--- config.mk ---
export PLATFORM = asap7
export DESIGN_NAME = pb_led_ctrl
export DESIGN_NICKNAME = d
export VERILOG_FILES = /design/src/rtl/pb_led_ctrl.sv
export SDC_FILE = /design/constraint.sdc
export NUM_CORES = 1
export LEC_CHECK = 0
export ABC_AREA = 1
export BUFFER_PORTS_ARGS = -buffer_cell BUFx2_ASAP7_75t_R
export CORE_ASPECT_RATIO = 0.7
export CORE_MARGIN = 1
export CORE_UTILIZATION = 55
export CORNER = BC
export CTS_BUF_LIST = BUFx8_ASAP7_75t_R
export DETAILED_ROUTE_END_ITERATION = 16
export GPL_TIMING_DRIVEN = 0
export MAX_ROUTING_LAYER = M5
export PLACE_DENSITY = 0.81
export SETUP_SLACK_MARGIN = 10.0
export SLEW_MARGIN = 10
export SYNTH_ARGS = -nofsm -noshare
export SYNTH_HDL_FRONTEND = slang
export SYNTH_SLANG_ARGS = --single-unit
--- constraint.sdc ---
# times in ps, capacitances in fF
create_clock -name clk -period 165 [get_ports clk]
set_input_delay 33 -clock clk [delete_from_list [all_inputs] [get_ports clk]]
set_output_delay 33 -clock clk [all_outputs]
set_load 5 [all_outputs]
--- src/rtl/pb_led_ctrl.sv ---
`default_nettype none
// ============================================================================
// Module   : pb_led_ctrl
// Purpose  : Push-button to LED controller. Every channel synchronises and
//            debounces one button pin. Each accepted press advances that
//            channel's LED mode. The LED is driven as true and complemented
//            registered outputs.
//            Optional feature macro: PB_LED_BLINK_EN
//              defined   -> modes OFF -> ON -> BLINK -> OFF, using a shared
//                           blink generator
//              undefined -> 1-bit mode, each press toggles OFF <-> ON
// Ports    : clk    - single clock, rising edge
//            rst_n  - asynchronous active-low reset
//            pb     - [CHANNELS] raw button pins (asynchronous)
//            led    - [CHANNELS] LED drive, 1 = lit
//            led_n  - [CHANNELS] registered complement of led
//            press  - [CHANNELS] one-cycle pulse per accepted press
// Revision : 1.0 - initial release
// ============================================================================
module pb_led_ctrl #(
    parameter int CHANNELS      = 2,
    parameter int DB_CYCLES     = 50000,
    parameter int BLINK_HALF    = 1000000,
    parameter int PB_ACTIVE_LOW = 1
) (
    input  logic                clk,
    input  logic                rst_n,
    input  logic [CHANNELS-1:0] pb,
    output logic [CHANNELS-1:0] led,
    output logic [CHANNELS-1:0] led_n,
    output logic [CHANNELS-1:0] press
);

    // Debounce counter width. It is never narrower than 1 bit.
    localparam int                c_db_w    = (DB_CYCLES > 1) ? $clog2(DB_CYCLES) : 1;
    localparam logic [c_db_w-1:0] c_db_last = c_db_w'(DB_CYCLES - 1);
    // Pin level of a released button. The synchronisers reset to this level.
    localparam logic              c_pin_idle = (PB_ACTIVE_LOW != 0) ? 1'b1 : 1'b0;

    // Reject illegal parameter sets at elaboration time.
    if (CHANNELS < 1 || DB_CYCLES < 1 || BLINK_HALF < 2) begin : g_bad_params
        $error("pb_led_ctrl: illegal parameter value");
    end

`ifdef PB_LED_BLINK_EN
    localparam int c_st_w = 2;
    localparam logic [c_st_w-1:0] c_st_off   = 2'd0;
    localparam logic [c_st_w-1:0] c_st_on    = 2'd1;
    localparam logic [c_st_w-1:0] c_st_blink = 2'd2;

    localparam int                c_bl_w    = (BLINK_HALF > 1) ? $clog2(BLINK_HALF) : 1;
    localparam logic [c_bl_w-1:0] c_bl_last = c_bl_w'(BLINK_HALF - 1);

    // The blink generator is shared and free-running. Entering BLINK never
    // restarts it, so all blinking channels stay in phase.
    logic [c_bl_w-1:0] r_bcnt;
    logic              r_ph;
    logic              w_bwrap;
    logic              w_ph_next;

    assign w_bwrap   = (r_bcnt == c_bl_last);
    // The LED registers take the post-edge phase so that they do not lag.
    assign w_ph_next = r_ph ^ w_bwrap;

    always_ff @(posedge clk or negedge rst_n) begin
        if (!rst_n) begin
            r_bcnt <= '0;
            r_ph   <= 1'b0;
        end else begin
            r_bcnt <= w_bwrap ? '0 : r_bcnt + 1'b1;
            r_ph   <= w_ph_next;
        end
    end
`else
    localparam int c_st_w = 1;
`endif

    for (genvar i = 0; i < CHANNELS; i++) begin : g_ch
        logic              r_sync1;
        logic              r_sync2;
        logic              r_db;
        logic [c_db_w-1:0] r_cnt;
        logic              r_press;
        logic              r_led;
        logic              r_led_n;
        logic [c_st_w-1:0] r_state;
        logic [c_st_w-1:0] w_state_next;
        logic              w_led_next;
        logic              w_pb_s;
        logic              w_accept;
        logic              w_rise;

        // Normalise so that 1 means pressed, whatever the pin polarity.
        assign w_pb_s   = (PB_ACTIVE_LOW != 0) ? ~r_sync2 : r_sync2;
        // A differing level that has held for DB_CYCLES edges is accepted on
        // this edge.
        assign w_accept = (w_pb_s != r_db) && (r_cnt == c_db_last);
        // Only the rising side of the debounced level counts as a press.
        assign w_rise   = w_accept & w_pb_s;

        always_comb begin
            w_state_next = r_state;
            w_led_next   = 1'b0;
`ifdef PB_LED_BLINK_EN
            case (r_state)
                c_st_off:   if (w_rise) w_state_next = c_st_on;
                c_st_on:    if (w_rise) w_state_next = c_st_blink;
                c_st_blink: if (w_rise) w_state_next = c_st_off;
                default:    w_state_next = c_st_off;
            endcase
            w_led_next = (w_state_next == c_st_on) ||
                         ((w_state_next == c_st_blink) && w_ph_next);
`else
            if (w_rise) w_state_next = ~r_state;
            w_led_next = w_state_next[0];
`endif
        end

        always_ff @(posedge clk or negedge rst_n) begin
            if (!rst_n) begin
                r_sync1 <= c_pin_idle;
                r_sync2 <= c_pin_idle;
                r_db    <= 1'b0;
                r_cnt   <= '0;
                r_press <= 1'b0;
                r_state <= '0;
                r_led   <= 1'b0;
                r_led_n <= 1'b1;
            end else begin
                r_sync1 <= pb[i];
                r_sync2 <= r_sync1;
                if (w_pb_s == r_db) begin
                    r_cnt <= '0;
                end else if (w_accept) begin
                    r_db  <= w_pb_s;
                    r_cnt <= '0;
                end else begin
                    r_cnt <= r_cnt + 1'b1;
                end
                r_press <= w_rise;
                r_state <= w_state_next;
                r_led   <= w_led_next;
                r_led_n <= ~w_led_next;
            end
        end

        assign led[i]   = r_led;
        assign led_n[i] = r_led_n;
        assign press[i] = r_press;
    end

endmodule
`default_nettype wire

--- asap7_excerpts/config.mk ---
# Excerpt of asap7/config.mk
# The design's config.mk overrides what is set with ?=.
export DONT_USE_CELLS          = *x1p*_ASAP7* *xp*_ASAP7*
export DONT_USE_CELLS          += SDF* ICG*
export IO_PLACER_H             ?= M4
export IO_PLACER_V             ?= M5
export PLACE_DENSITY ?= 0.60
export MIN_ROUTING_LAYER       ?= M2
export MIN_CLK_ROUTING_LAYER   ?= M4
export MAX_ROUTING_LAYER       ?= M7
--- asap7_excerpts/tech.lef ---
# Excerpt of asap7/lef/asap7_tech_1x_201209.lef
LAYER M2
  TYPE ROUTING ;
  DIRECTION HORIZONTAL ;
  WIDTH 0.018 ;
  PITCH 0.045 0.036 ;
END M2
LAYER M3
  TYPE ROUTING ;
  DIRECTION VERTICAL ;
  PITCH 0.036 ;
  WIDTH 0.018 ;
END M3
LAYER M4
  TYPE ROUTING ;
  DIRECTION HORIZONTAL ;
  PITCH 0.048 ;
  WIDTH 0.024 ;
END M4
LAYER M5
  TYPE ROUTING ;
  DIRECTION VERTICAL ;
  PITCH 0.048 ;
  WIDTH 0.024 ;
END M5
LAYER M6
  TYPE ROUTING ;
  DIRECTION HORIZONTAL ;
  PITCH 0.064 ;
  WIDTH 0.032 ;
END M6
LAYER M7
  TYPE ROUTING ;
  DIRECTION VERTICAL ;
  PITCH 0.064 ;
  WIDTH 0.032 ;
  TYPE ROUTING ;
  DIRECTION VERTICAL ;
END M7
# Excerpt of asap7/lef/asap7sc7p5t_28_R_1x_220121a.lef
SITE asap7sc7p5t
  CLASS CORE ;
  SIZE 0.054 BY 0.270 ;
END asap7sc7p5t
--- asap7_excerpts/setRC.tcl ---
# Excerpt of asap7/setRC.tcl
# kohm/um and fF/um, for estimates until the routed wires are extracted.
set_layer_rc -layer M2 -resistance 4.62311E-02 -capacitance 1.84542E-01
set_layer_rc -layer M3 -resistance 3.63251E-02 -capacitance 1.53955E-01
set_layer_rc -layer M4 -resistance 2.03083E-02 -capacitance 1.89434E-01
set_layer_rc -layer M5 -resistance 1.93005E-02 -capacitance 1.71593E-01
set_layer_rc -layer M6 -resistance 1.18619E-02 -capacitance 1.76146E-01
set_layer_rc -layer M7 -resistance 1.25311E-02 -capacitance 1.47030E-01
set_wire_rc -signal -resistance 3.23151E-02 -capacitance 1.73323E-01
set_wire_rc -clock -resistance 5.13971E-02 -capacitance 1.44549E-01
--- asap7_excerpts/cells.lib ---
/* An excerpt, not the whole library; the values are those that the flow read. Cells: for some kinds
   of gate, the type with the most total area after synthesis of the first run. Some cells of the
   worst setup path after synthesis of the first run are included. Some of that path's arcs have
   their delay table, in full. Further tables are examples, with their first few index points only.
   Units and nominal conditions, the same in each file, are given once. Everything else is left out.
   */
/* asap7/lib/NLDM/asap7sc7p5t_AO_RVT_FF_nldm_211120.lib.gz */
library (asap7sc7p5t_AO_RVT_FF_nldm_211120) {
  delay_model : table_lookup;
  capacitive_load_unit (1,ff);
  leakage_power_unit : "1pW";
  time_unit : "1ps";
  voltage_unit : "1V";
  nom_temperature : 0;
  nom_voltage : 0.77;
  operating_conditions (PVT_0P77V_0C) {
    process : 1;
    temperature : 0;
    voltage : 0.77;
  }
  cell (AOI21x1_ASAP7_75t_R) {
    area : 0.11664;
    leakage_power () {
      value : 80.7926;
    }
    pin (Y) {
      direction : output;
      function : "(!A1 * !B) + (!A2 * !B)";
      max_capacitance : 23.04;
    }
    pin (A1) {
      direction : input;
      capacitance : 1.23979;
    }
    pin (A2) {
      direction : input;
      capacitance : 1.08977;
    }
    pin (B) {
      direction : input;
      capacitance : 1.24162;
    }
  }
}
/* asap7/lib/NLDM/asap7sc7p5t_INVBUF_RVT_FF_nldm_220122.lib.gz */
library (asap7sc7p5t_INVBUF_RVT_FF_nldm_211120) {
  lu_table_template (delay_template_7x7_x1) {
    variable_1 : input_net_transition;
    variable_2 : total_output_net_capacitance;
  }
  cell (INVx5_ASAP7_75t_R) {
    area : 0.10206;
    pin (Y) {
      direction : output;
      function : "!A";
      max_capacitance : 184.32;
      timing () {
        related_pin : "A";
        timing_sense : negative_unate;
        timing_type : combinational;
        cell_rise (delay_template_7x7_x1) {
          index_1 ("5, 10, 20, 40, 80, 160, 320");
          index_2 ("2.88, 5.76, 11.52, 23.04, 46.08, 92.16, 184.32");
          values ( \
            "4.66341, 6.25112, 9.39835, 15.57, 27.9205, 52.5381, 101.83", \
            "5.95016, 7.91316, 11.0604, 17.2807, 29.599, 54.2044, 103.497", \
            "7.76345, 10.3755, 14.3689, 20.7439, 32.9083, 57.5818, 106.967", \
            "10.2751, 13.7184, 19.1328, 27.262, 40.0194, 64.739, 113.874", \
            "13.8298, 18.3732, 25.7223, 36.6503, 53.0296, 78.6271, 127.775", \
            "19.0546, 25.2255, 34.7286, 49.5907, 71.4266, 104.524, 155.611", \
            "26.9671, 35.004, 47.7473, 67.4815, 96.847, 141.231, 207.627" \
          );
        }
      }
    }
    pin (A) {
      direction : input;
      capacitance : 3.22842;
    }
  }
}
/* asap7/lib/NLDM/asap7sc7p5t_SIMPLE_RVT_FF_nldm_211120.lib.gz */
library (asap7sc7p5t_SIMPLE_RVT_FF_nldm_250407) {
  cell (NAND2x1_ASAP7_75t_R) {
    area : 0.08748;
    cell_leakage_power : 73.0228;
    leakage_power () {
      value : 73.0228;
    }
    pin (Y) {
      direction : output;
      function : "(!A) + (!B)";
      max_capacitance : 46.08;
    }
    pin (A) {
      direction : input;
      capacitance : 1.07898;
    }
    pin (B) {
      direction : input;
      capacitance : 1.08055;
    }
  }
  cell (NOR2x1_ASAP7_75t_R) {
    area : 0.08748;
    cell_leakage_power : 45.8729;
    leakage_power () {
      value : 45.8729;
    }
    pin (Y) {
      direction : output;
      function : "(!A * !B)";
      max_capacitance : 46.08;
    }
    pin (A) {
      direction : input;
      capacitance : 1.08944;
    }
    pin (B) {
      direction : input;
      capacitance : 1.10419;
    }
  }
}
/* asap7/lib/NLDM/asap7sc7p5t_SEQ_RVT_FF_nldm_220123.lib */
library (asap7sc7p5t_SEQ_RVT_FF_nldm_220123) {
  lu_table_template (delay_template_7x7) {
    variable_1 : input_net_transition;
    variable_2 : total_output_net_capacitance;
  }
  power_lut_template (passive_power_template_7x1) {
    variable_1 : input_transition_time;
  }
  cell (DFFASRHQNx1_ASAP7_75t_R) {
    area : 0.37908;
    leakage_power () {
      value : 190.671;
    }
    pin (QN) {
      direction : output;
      function : "IQN";
      max_capacitance : 46.08;
      timing () {
        related_pin : "CLK";
        timing_sense : non_unate;
        timing_type : rising_edge;
        cell_fall (delay_template_7x7) {
          index_1 ("5, 10, 20, 40, 80, 160, 320");
          index_2 ("0.72, 1.44, 2.88, 5.76, 11.52, 23.04, 46.08");
          values ( \
            "36.5224, 40.4407, 46.7566, 56.3899, 71.9257, 99.6584, 153.253", \
            "38.0546, 41.9779, 48.2945, 57.9249, 73.4601, 101.169, 154.744", \
            "40.8568, 44.7739, 51.0991, 60.73, 76.2625, 103.966, 157.508", \
            "45.0069, 48.9207, 55.2367, 64.8754, 80.4174, 108.155, 161.747", \
            "50.5199, 54.4289, 60.7485, 70.3828, 85.9414, 113.695, 167.257", \
            "57.7569, 61.6462, 67.9493, 77.5765, 93.1119, 120.851, 174.49", \
            "66.8251, 70.6945, 76.9778, 86.5942, 102.135, 129.85, 183.41" \
          );
        }
      }
    }
    pin (CLK) {
      direction : input;
      capacitance : 0.503152;
      internal_power () {
        when : "(!D * !RESETN * !SETN * !QN)";
        rise_power (passive_power_template_7x1) {
          index_1 ("5, 10, 20");
          values ( \
            "0.3345, 0.32966, 0.324972" \
          );
        }
      }
    }
    pin (D) {
      direction : input;
      capacitance : 0.623429;
    }
    pin (RESETN) {
      direction : input;
      capacitance : 0.802909;
    }
    pin (SETN) {
      direction : input;
      capacitance : 1.16446;
    }
    ff (IQN,IQNN) {
      clear : "!SETN";
      clocked_on : "CLK";
      next_state : "!D";
      preset : "!RESETN";
    }
  }
}
Use of the excerpt's cells after synthesis of the first run
{ "synth_cell_usage": {"columns": ["cell", "count", "area_um2"], "rows": [
  ["DFFASRHQNx1", 44, 16.680],
  ["NOR2x1", 27, 2.362],
  ["NAND2x1", 25, 2.187],
  ["AOI21x1", 14, 1.633],
  ["INVx5", 1, 0.102],
  ["other types (23)", 155, 15.717],
  ["all cells", 266, 38.681]
]} }

Worst setup path after synthesis of the first run, arc by arc
OpenSTA, ideal clock, no wires.
{ "synth_path_start": {"kind": "register to register", "launch_clk_at_ps": 0.0} }
{ "synth_path_arcs": {"columns": ["cell", "arc", "edge_in_out", "in_slew_ps", "load_cap_fF", "cell_delay_ps", "out_arrival_ps"], "rows": [
  ["DFFASRHQNx1", "CLK to QN", "rise to fall", 0.0, 7.09, 58.4, 58.4],
  ["INVx5", "A to Y", "fall to rise", 46.5, 6.67, 15.4, 73.8],
  ["NOR2x2", "B to Y", "rise to fall", 18.8, 2.89, 11.3, 85.1],
  ["NAND3x2", "A to Y", "fall to rise", 12.5, 2.42, 11.2, 96.3],
  ["NOR2x1", "B to Y", "rise to fall", 19.8, 2.51, 14.5, 110.7],
  ["NAND3x1", "A to Y", "fall to rise", 18.1, 1.84, 14.5, 125.2],
  ["XOR2x2", "A to Y", "rise to rise", 21.0, 0.62, 26.3, 151.5]
]} }
{ "synth_capture": {"arrival_ps": 151.5, "required_time_ps": 150.3, "setup_slack_ps": -1.2} }

==> impl_metrics.tcl, run 1 <==
set metrics [dict create \
    status "finished with violations" \
    violations "negative setup slack" \
    powerDensity_mw_per_mm2 12980 \
    synth-compound-area-share_pct 10.21 \
    endpoint_kind "register" \
    crit_slowest_cell "DFFASRHQNx1" \
    core_area_um2 67.43 \
    worstRegToRegCells 7 \
    worstSetupEndpoint "g_ch[0].r_cnt[7]" \
    cap_viol_max_count 0 \
    period_minus_slack_ps 169.8 \
    die_h_um 9.016 \
    synth_common_cells "DFFASRHQNx1 (44), INVx1 (35), NOR2x1 (27)" \
    antenna_cells 0 \
    rsz0062_at_grt "true" \
    area_growth_pct 25.52 \
    io_pins 10 \
    fp-row-count 25 \
    place.gp.congestion 0.6038 \
    ant_nets 0 \
    wl_per_cell_um 1.514 \
    crit_fanout 6 \
    min_period_over_period_pct 102.9 \
    slew_headroom_pct 52.32 \
    finalSetupViolations 11 \
    grt_pass1_wl_um 1081 \
    yosys.area_share.simple_pct 35.05 \
    drive_gt1_share_pct 35.14 \
    synth_top_cell_area_share_pct 43.12 \
    synth.cell_area_um2 38.68 \
    r2r_slack_ps -5 \
    final_area_um2 48.55 \
    ys.flop_type "DFFASRHQNx1" \
    synth_warnings 1 \
    utilization_pct 72.00 \
    path_clk_slew_ps 13 \
    worstHoldPathType "input port to register" \
    intPower_uw 456.2 \
    timing.rr.end "g_ch[0].r_cnt[7]" \
    insertion_delay_ps 37 \
    skew_ps 2.393 \
    synth_top_cell_by_area "DFFASRHQNx1" \
    worst_path_most_repeated_cell "BUFx6f" \
    nNetsFinal 374 \
    grt_max_degree 45 \
    clkPwrFrac_pct 51.0 \
    post-synth-top-count-cell "DFFASRHQNx1" \
    max_freq_mhz 5888 \
    switching_share_pct 27.59 \
    clock_path_buffers 2 \
    crit_chain "NOR2x2 -> BUFx6f -> AND4x1 -> BUFx6f -> INVx4 -> NAND2x1 -> AND3x1" \
    post_dp_cell_area_um2 42.81 \
    ys_seq_area_share_pct 43.12 \
    seqCellArea_um2 16.68 \
    total_power_uw 630.0 \
    fp.dieW_um 12.02 \
    cts_tree "built" \
    fill_cells 328 \
    ys_top_cells_by_area "DFFASRHQNx1 (43%), NOR2x1 (6.1%), NAND2x1 (5.7%)" \
    slowest_delay_ps 50 \
    synth.distinct_cells 28 \
    hold_violations 0 \
    drt_iter0_markers 56 \
    start_kind "register" \
    leakage_uw 0.02747 \
    start_util_pct 57.36 \
    fp.dieArea_um2 108.4 \
    p_sw_uw 173.8 \
    syn_avg_cell_area_um2 0.1454 \
    synth-xor-area-share_pct 2.902 \
    grt_pass1_vias 2326 \
    ctsRootBufferMaster "BUFx8" \
    drc_errors 0 \
    ys_async_sr_fraction_pct 100.0 \
    htree_num_levels 2 \
    viasPerCell 5.933 \
    gr-usage-all-layers_pct 10.25 \
    r2r_start "g_ch[0].r_cnt[0]" \
    synth_fa_ha_area_share_pct 0 \
    synth_comb_area_leader "simple AND/OR/NAND/NOR gates" \
    power_frac_comb_pct 9.1 \
    required_ps 189 \
    multi_input_area_um2 18.95 \
    crit_start "g_ch[0].r_cnt[0]" \
    vdd_drop_max_mv 5.207 \
    crit_type "register to register" \
    ys_ff_latch 44 \
    drt-total-wl_um 636 \
    grt_overflow 0 \
    seqPwrFrac_pct 39.9 \
    slew_viol_final 0 \
    critPathArrivalTime_ps 194 \
    vias 2492 \
    detailed_place_hpwl_um 431.3 \
    drt_pre_antenna_iters 3 \
    cts_sinks 44 \
    numCtsBuffers 5 \
    numPortBuffers 9 \
    worst_pin_slew_ps 152.6 \
    finalWorstSetupSlack_ps -4.843 \
    synth_cells 266 \
]
## cell type report
| cell class | count | share of cell area (%) |
|---|---|---|
| repair buffers | 54 | 10.06 |
| plain buffers | 11 | 2.192 |
| tie cells | 44 | 3.964 |
| inverters | 46 | 4.865 |
| multi-input cells | 164 | 39.04 |
| flip-flops and latches | 44 | 34.35 |
| clock buffers | 7 | 2.523 |
| well taps | 50 | 3.003 |
## power groups by stage
stage                     clock network (µW)  logic, µW  registers (µW)
final                                    321       57.4             251
after global routing                     335       60.9             252
after CTS                                325       56.7             251
after detailed placement                   0       46.4             258
after global placement                     0       46.0             258
after floorplan                            0       33.9             258
## layer usage
| metal | wire length (µm) | GRT usage (%) | vias up |
|---|---|---|---|
| M1 | - | - | 988 |
| M2 | 264 | 18.92 | 1389 |
| M3 | 310 | 15.60 | 102 |
| M4 | 49 | 1.703 | 13 |
| M5 | 11 | 2.127 | 0 |
| M6 | 0 | - | 0 |
| M7 | 0 | - | - |
## flip-flops by register name (all words and copies together) (netlist names)
signal and flops:
g_ch.r_led 1, g_ch.r_led_n 2, g_ch.r_db 2, g_ch.r_cnt 32, g_ch.r_state 1, g_ch.r_sync1 2
g_ch.r_sync2 2, g_ch.r_press 2
## how the worst min path moves through the flow
stage	startpoint	end	slack, ps	depth (start not counted)
2_1_floorplan	rst_n	g_ch[0].r_led_n	7	0
3_3_place_gp	g_ch[1].r_sync1	g_ch[1].r_sync2	32	1
3_5_place_dp	g_ch[1].r_sync1	g_ch[1].r_sync2	32	1
4_1_cts	pb[0]	g_ch[0].r_sync1	6	2
5_1_grt	pb[0]	g_ch[0].r_sync1	6	2
6_report	pb[1]	g_ch[1].r_sync1	7	2
## cells in the final DEF, fill, tap and decap left out, types with 8 or more instances in the layout
master / instances
AOI21x1: 14
TIEHIx1: 44
NOR2x1: 25
NOR2x2: 12
DFFASRHQNx1: 44
BUFx3: 43
BUFx6f: 8
BUFx2: 14
AND2x2: 9
AND3x1: 17
INVx1: 33
NAND3x1: 11
OAI21x1: 9
NAND2x1: 22
AO21x1: 11
## critical path, delay by kind of cell (launching register included)
kind                   cells  cell delay (ps)
buffers and inverters      3               38
DFF                        1               50
and+or+nand+nor            4               67
## cells by family (layout without fill, tap and decap cells)
family / count (synthesis) / count (layout)
and+or+nand+nor: 120 / 120
buffers and inverters: 57 / 118
DFF: 44 / 44
AOI/OAI and AO/OA: 37 / 37
xor gates and xnor gates: 7 / 7
other: 1 / 44
## stage by stage
stage,worst slack [ps],hold slack (ps),instances,TNS [ps]
3_5_place_dp,-12.76,31.97,368,-158.8
6_report,-4.843,6.570,420,-28.49
4_1_cts,-3.688,6.147,413,-19.22
2_1_floorplan,-1.172,7.208,309,-8.287
3_3_place_gp,-11.71,31.51,368,-144.0
5_1_grt,-9.619,5.936,420,-121.3
## timing repair
| action | in CTS | in global routing |
|---|---|---|
| cloned | 0 | 0 |
| setup endpoints to repair | 34 | 33 |
| pin swaps | 23 | 14 |
| hold endpoints to repair | 2 | 0 |
| setup buffers | 36 | 9 |
| hold buffers | 2 | 0 |
| gates resized for setup | 8 | 9 |
Note: power is estimated with default switching activity, not from simulation.
==> run 2: changes to the inputs <==
- CORE_ASPECT_RATIO: 0.7 -> 0.9
- CTS_BUF_LIST: BUFx8_ASAP7_75t_R -> unset
- SETUP_SLACK_MARGIN: 10.0 -> unset
==> impl_metrics.tcl, run 2 (synthesized netlist as in run 1, its figures left out) <==
set metrics [dict create \
    drt_iter0_markers 35 \
    htree_num_levels 2 \
    slew_viol_final 0 \
    cts_tree "built" \
    largest_reg_flops 32 \
    die_h_um 9.955 \
    area_growth_pct 24.61 \
    grt_pass1_wl_um 1022 \
    insertion_delay_ps 41 \
    fill_cells 372 \
    fp.dieW_um 10.84 \
    detailed_place_hpwl_um 426.7 \
    hold_depth 3 \
    finalSetupViolations 5 \
    antenna_cells 0 \
    wl_per_cell_um 1.421 \
    multi_input_area_um2 18.88 \
    crit_type "register to register" \
    finalWorstSetupSlack_ps -4.500 \
    clock_path_buffers 2 \
    worstHoldPathType "input port to register" \
    numCtsBuffers 5 \
    fp-row-count 29 \
    grt_overflow 0 \
    start_util_pct 56.12 \
    slew_headroom_pct 51.00 \
    status "finished with violations" \
    gr-usage-all-layers_pct 9.410 \
    ant_nets 0 \
    drive_gt1_share_pct 34.68 \
    viasPerCell 5.733 \
    crit_fanout 6 \
    preCtsSetupSlack_ps -13.31 \
    cts_sinks 44 \
    utilization_pct 69.94 \
    core_area_um2 68.92 \
    path_clk_slew_ps 31 \
    powerDensity_mw_per_mm2 11160 \
    grt_pass1_vias 2278 \
    final_cell_mix "DFFASRHQNx1 (44), TIEHIx1 (44), BUFx3 (42)" \
    place.gp.congestion 0.5777 \
    start_kind "register" \
    io_pins 10 \
    skew_ps 4.289 \
    endpoint_kind "register" \
    top_register "g_ch.r_cnt" \
    required_ps 193 \
    max_freq_mhz 5900 \
    vdd_drop_max_mv 4.263 \
    critPathArrivalTime_ps 198 \
    min_period_over_period_pct 102.7 \
    drt-total-wl_um 611 \
    drt_pre_antenna_iters 3 \
    seqCellArea_um2 16.68 \
    worstRegToRegCells 7 \
    nNetsFinal 375 \
    period_minus_slack_ps 169.5 \
    numPortBuffers 9 \
    fp.dieArea_um2 107.9 \
    vias 2465 \
    leakage_uw 0.02652 \
    drc_errors 0 \
    hold_violations 0 \
    rsz0062_at_grt "true" \
    grt_max_degree 45 \
    violations "negative setup slack" \
    cap_viol_max_count 0 \
    worst_pin_slew_ps 156.8 \
    ctsRootBufferMaster "BUFx2" \
]
[run 2: cell count changes in the layout (fill, tap and decap cells not counted), moves of 2 or more]
cell    delta
BUFx2      +7
BUFx8      -7
BUFx4f     +2
BUFx6f     -2
[run 2: area by class of cell]
class | count | share of cell area (%)
Tap cell | 58 | 3.509
Buffer | 9 | 1.845
Multi-Input combinational cell | 164 | 39.17
Sequential cell | 44 | 34.60
Clock buffer | 6 | 1.240
Clock inverter | 2 | 0.3327
Timing Repair Buffer | 57 | 10.50
Inverter | 46 | 4.809
Tie cell | 44 | 3.993
[run 2: stage by stage]
stage | hold slack [ps] | cells | setup TNS [ps] | cell area (µm²) | power (µW)
after detailed placement | 31.97 | 376 | -148.1 | 42.97 | 304.8
after CTS | 10.71 | 417 | -27.86 | 46.77 | 538.1
final | 11.47 | 430 | -12.39 | 48.20 | 537.9
after global placement | 31.43 | 376 | -121.5 | 42.97 | 303.9
after floorplan | 7.208 | 309 | -6.993 | 40.62 | 291.8
after global routing | 8.794 | 430 | -89.25 | 48.20 | 554.7
[run 2: power by group]
group          internal (µW)  total, µW  switching, µW
sequential               243        249           5.66
clock                   90.4        229            139
combinational           21.0       59.6           38.6
[run 2: routing by layer]
layer,up-vias,track usage [%],routed length [µm]
M7,-,-,0
M6,0,-,0
M5,0,1.407,7
M4,9,1.871,44
M3,105,14.82,317
M2,1361,16.97,241
M1,990,-,-
[run 2: critical path: stages, from the launching register on]
cell         delay [ps]
DFFASRHQNx1          54
NOR2x2               17
BUFx6f               16
AND4x1               22
BUFx6f               16
INVx4                 6
OA21x2               17
NOR2x1                7
[run 2: final timing paths]
kind / end / slack, ps / startpoint
worst max-delay path: g_ch[0].r_cnt[13] / -4 / g_ch[0].r_cnt[0]
worst min-delay path: g_ch[1].r_sync1 / 11 / pb[1]
worst max register to register: g_ch[0].r_cnt[13] / -4 / g_ch[0].r_cnt[0]
worst min register to register: g_ch[0].r_sync2 / 29 / g_ch[0].r_sync1
max in group asynchronous: g_ch[1].r_sync2 / 85 / rst_n
min in group asynchronous: g_ch[0].r_cnt[12] / 12 / rst_n
[run 2: timing repair]
item | CTS | global route
setup endpoints to repair | 26 | 26
endpoints found under the hold margin | 2 | 0
gates resized for setup | 4 | 6
pin swaps | 9 | 10
hold buffers | 4 | 0
setup buffers | 29 | 15
==> run 3: changes to the inputs <==
- CTS_BUF_LIST: unset -> BUFx16f_ASAP7_75t_R
==> impl_metrics.tcl, run 3 (synthesized netlist as in run 1, its figures left out) <==
set metrics [dict create \
    endpoint_kind "register" \
    min_period_over_period_pct 102.1 \
    r2r_start "g_ch[0].r_cnt[0]" \
    worstSetupEndpoint "g_ch[0].r_cnt[13]" \
    status "finished with violations" \
    vias 2446 \
    critPathArrivalTime_ps 185 \
    period_minus_slack_ps 168.5 \
    area_growth_pct 25.33 \
    rsz0062_at_grt "true" \
    vdd_drop_max_mv 8.281 \
    skew_ps 3.233 \
    powerDensity_mw_per_mm2 15740 \
    cap_viol_max_count 0 \
    drive_gt1_share_pct 33.61 \
    start_util_pct 56.12 \
    total_power_uw 762.9 \
    grt_overflow 0 \
    drt_iter0_markers 44 \
    multi_input_area_um2 18.84 \
    timing.rr.end "g_ch[0].r_cnt[13]" \
    setup_tns_ps -13.19 \
    critical_path.top_delay_family "flip-flops" \
    wl_per_cell_um 1.443 \
    io_pins 10 \
    top_register "g_ch.r_cnt" \
    drc_errors 0 \
    insertion_delay_ps 32 \
    clock_path_buffers 2 \
    detailed_place_hpwl_um 426.7 \
    fill_cells 347 \
    crit_type "register to register" \
    drt_pre_antenna_iters 3 \
    worst_pin_slew_ps 146.3 \
    seqCellArea_um2 16.68 \
    drt-total-wl_um 612 \
    crit_fanout 6 \
    final_cell_mix "DFFASRHQNx1 (44), TIEHIx1 (44), BUFx3 (38)" \
    cts_sinks 44 \
    gr-usage-all-layers_pct 9.684 \
    crit_start "g_ch[0].r_cnt[0]" \
    ant_nets 0 \
    numCtsBuffers 5 \
    hold_violations 0 \
    numPortBuffers 9 \
    antenna_cells 0 \
    worst_path_most_repeated_cell "BUFx6f" \
    ctsRootBufferMaster "BUFx16f" \
    violations "negative setup slack" \
    htree_num_levels 2 \
    leakage_uw 0.02660 \
    r2r_slack_ps -4 \
    finalSetupViolations 7 \
    wirelength_m2_um 239 \
    nNetsFinal 369 \
    post_dp_cell_area_um2 42.97 \
    worstHoldPathType "input port to register" \
    final_area_um2 48.48 \
    path_clk_slew_ps 10 \
    worstRegToRegCells 7 \
    crit_slowest_cell "DFFASRHQNx1" \
    grt_max_degree 45 \
    grt_pass1_wl_um 1043 \
    slew_headroom_pct 54.28 \
    wl_m4_um 45 \
    max_freq_mhz 5934 \
    slew_viol_final 0 \
    wl_m3_um 316 \
    required_ps 181 \
    place.gp.congestion 0.5777 \
    largest_reg_flops 32 \
    fp.dieArea_um2 107.9 \
    die_h_um 9.955 \
    finalWorstSetupSlack_ps -3.514 \
    slowest_delay_ps 49 \
    viasPerCell 5.769 \
    utilization_pct 70.34 \
    crit_chain "NOR2x2 -> BUFx6f -> AND4x1 -> BUFx6f -> INVx4 -> OA21x2 -> NOR2x1" \
    core_area_um2 68.92 \
    fp-row-count 29 \
    grt_pass1_vias 2294 \
    cts_tree "built" \
    critical_path_buf_inv_count 3 \
    cp.depth 7 \
    fp.dieW_um 10.84 \
    start_kind "register" \
]
[run 3: changes by cell type in the layout (fill, tap and decap cells not counted), sizes merged]
cell / delta
BUF: -7
INV: +1
[run 3: report_power, final]
group	internal (µW)	leakage (µW)	total [µW]	switching (µW)
Clock	285	0.00178	453	169
Sequential	247	0.00456	252	5.69
Combinational	19.1	0.0203	57.1	38.0
[run 3: layout make-up]
type	instances	share of cell area, %
tap	58	3.489
multi-input combinational	164	38.86
inverter	46	4.752
clock buffer	5	3.308
tie	44	3.970
sequential	44	34.41
buffer	11	2.135
clock inverter	3	0.4511
timing repair buffer	49	8.632
[run 3: worst reg2reg max path, stage by stage, from the launching register on]
cell and delay, ps:
DFFASRHQNx1 49, NOR2x2 17, BUFx6f 15, AND4x1 22
BUFx6f 16, INVx4 9, OA21x2 18, NOR2x1 7
[run 3: worst min-delay path by stage]
stage | start | cells past startpoint | slack (ps) | endpoint
6_report | pb[1] | 2 | 12 | g_ch[1].r_sync1
3_5_place_dp | g_ch[0].r_sync1 | 1 | 32 | g_ch[0].r_sync2
5_1_grt | pb[0] | 2 | 11 | g_ch[0].r_sync1
2_1_floorplan | rst_n | 0 | 7 | g_ch[0].r_led_n
3_3_place_gp | g_ch[1].r_sync1 | 1 | 31 | g_ch[1].r_sync2
4_1_cts | pb[0] | 2 | 11 | g_ch[0].r_sync1
[run 3: timing repair]
action | in CTS | in global routing
setup endpoints to repair | 20 | 23
gates cloned | 0 | 0
pin swaps | 7 | 8
setup buffers | 26 | 12
hold buffers | 2 | 0
endpoints found under the hold margin | 2 | 0
resized for setup | 3 | 2
[run 3: routing by layer]
layer | track usage [%] | share of wire [%] | vias up
M5 | 1.720 | 1.6 | 0
M2 | 16.67 | 39 | 1352
M1 | - | - | 978
M4 | 2.274 | 7.4 | 14
M3 | 15.46 | 52 | 102
M6 | - | 0 | 0
M7 | - | 0 | -
[run 3: per-stage QoR]
stage | instances | hold slack (ps) | setup slack [ps]
after floorplan | 309 | 7.208 | -1.172
after global placement | 376 | 31.43 | -11.51
after detailed placement | 376 | 31.97 | -13.31
after CTS | 412 | 11.18 | -0.7798
after global routing | 424 | 10.51 | -6.548
final | 424 | 11.64 | -3.514
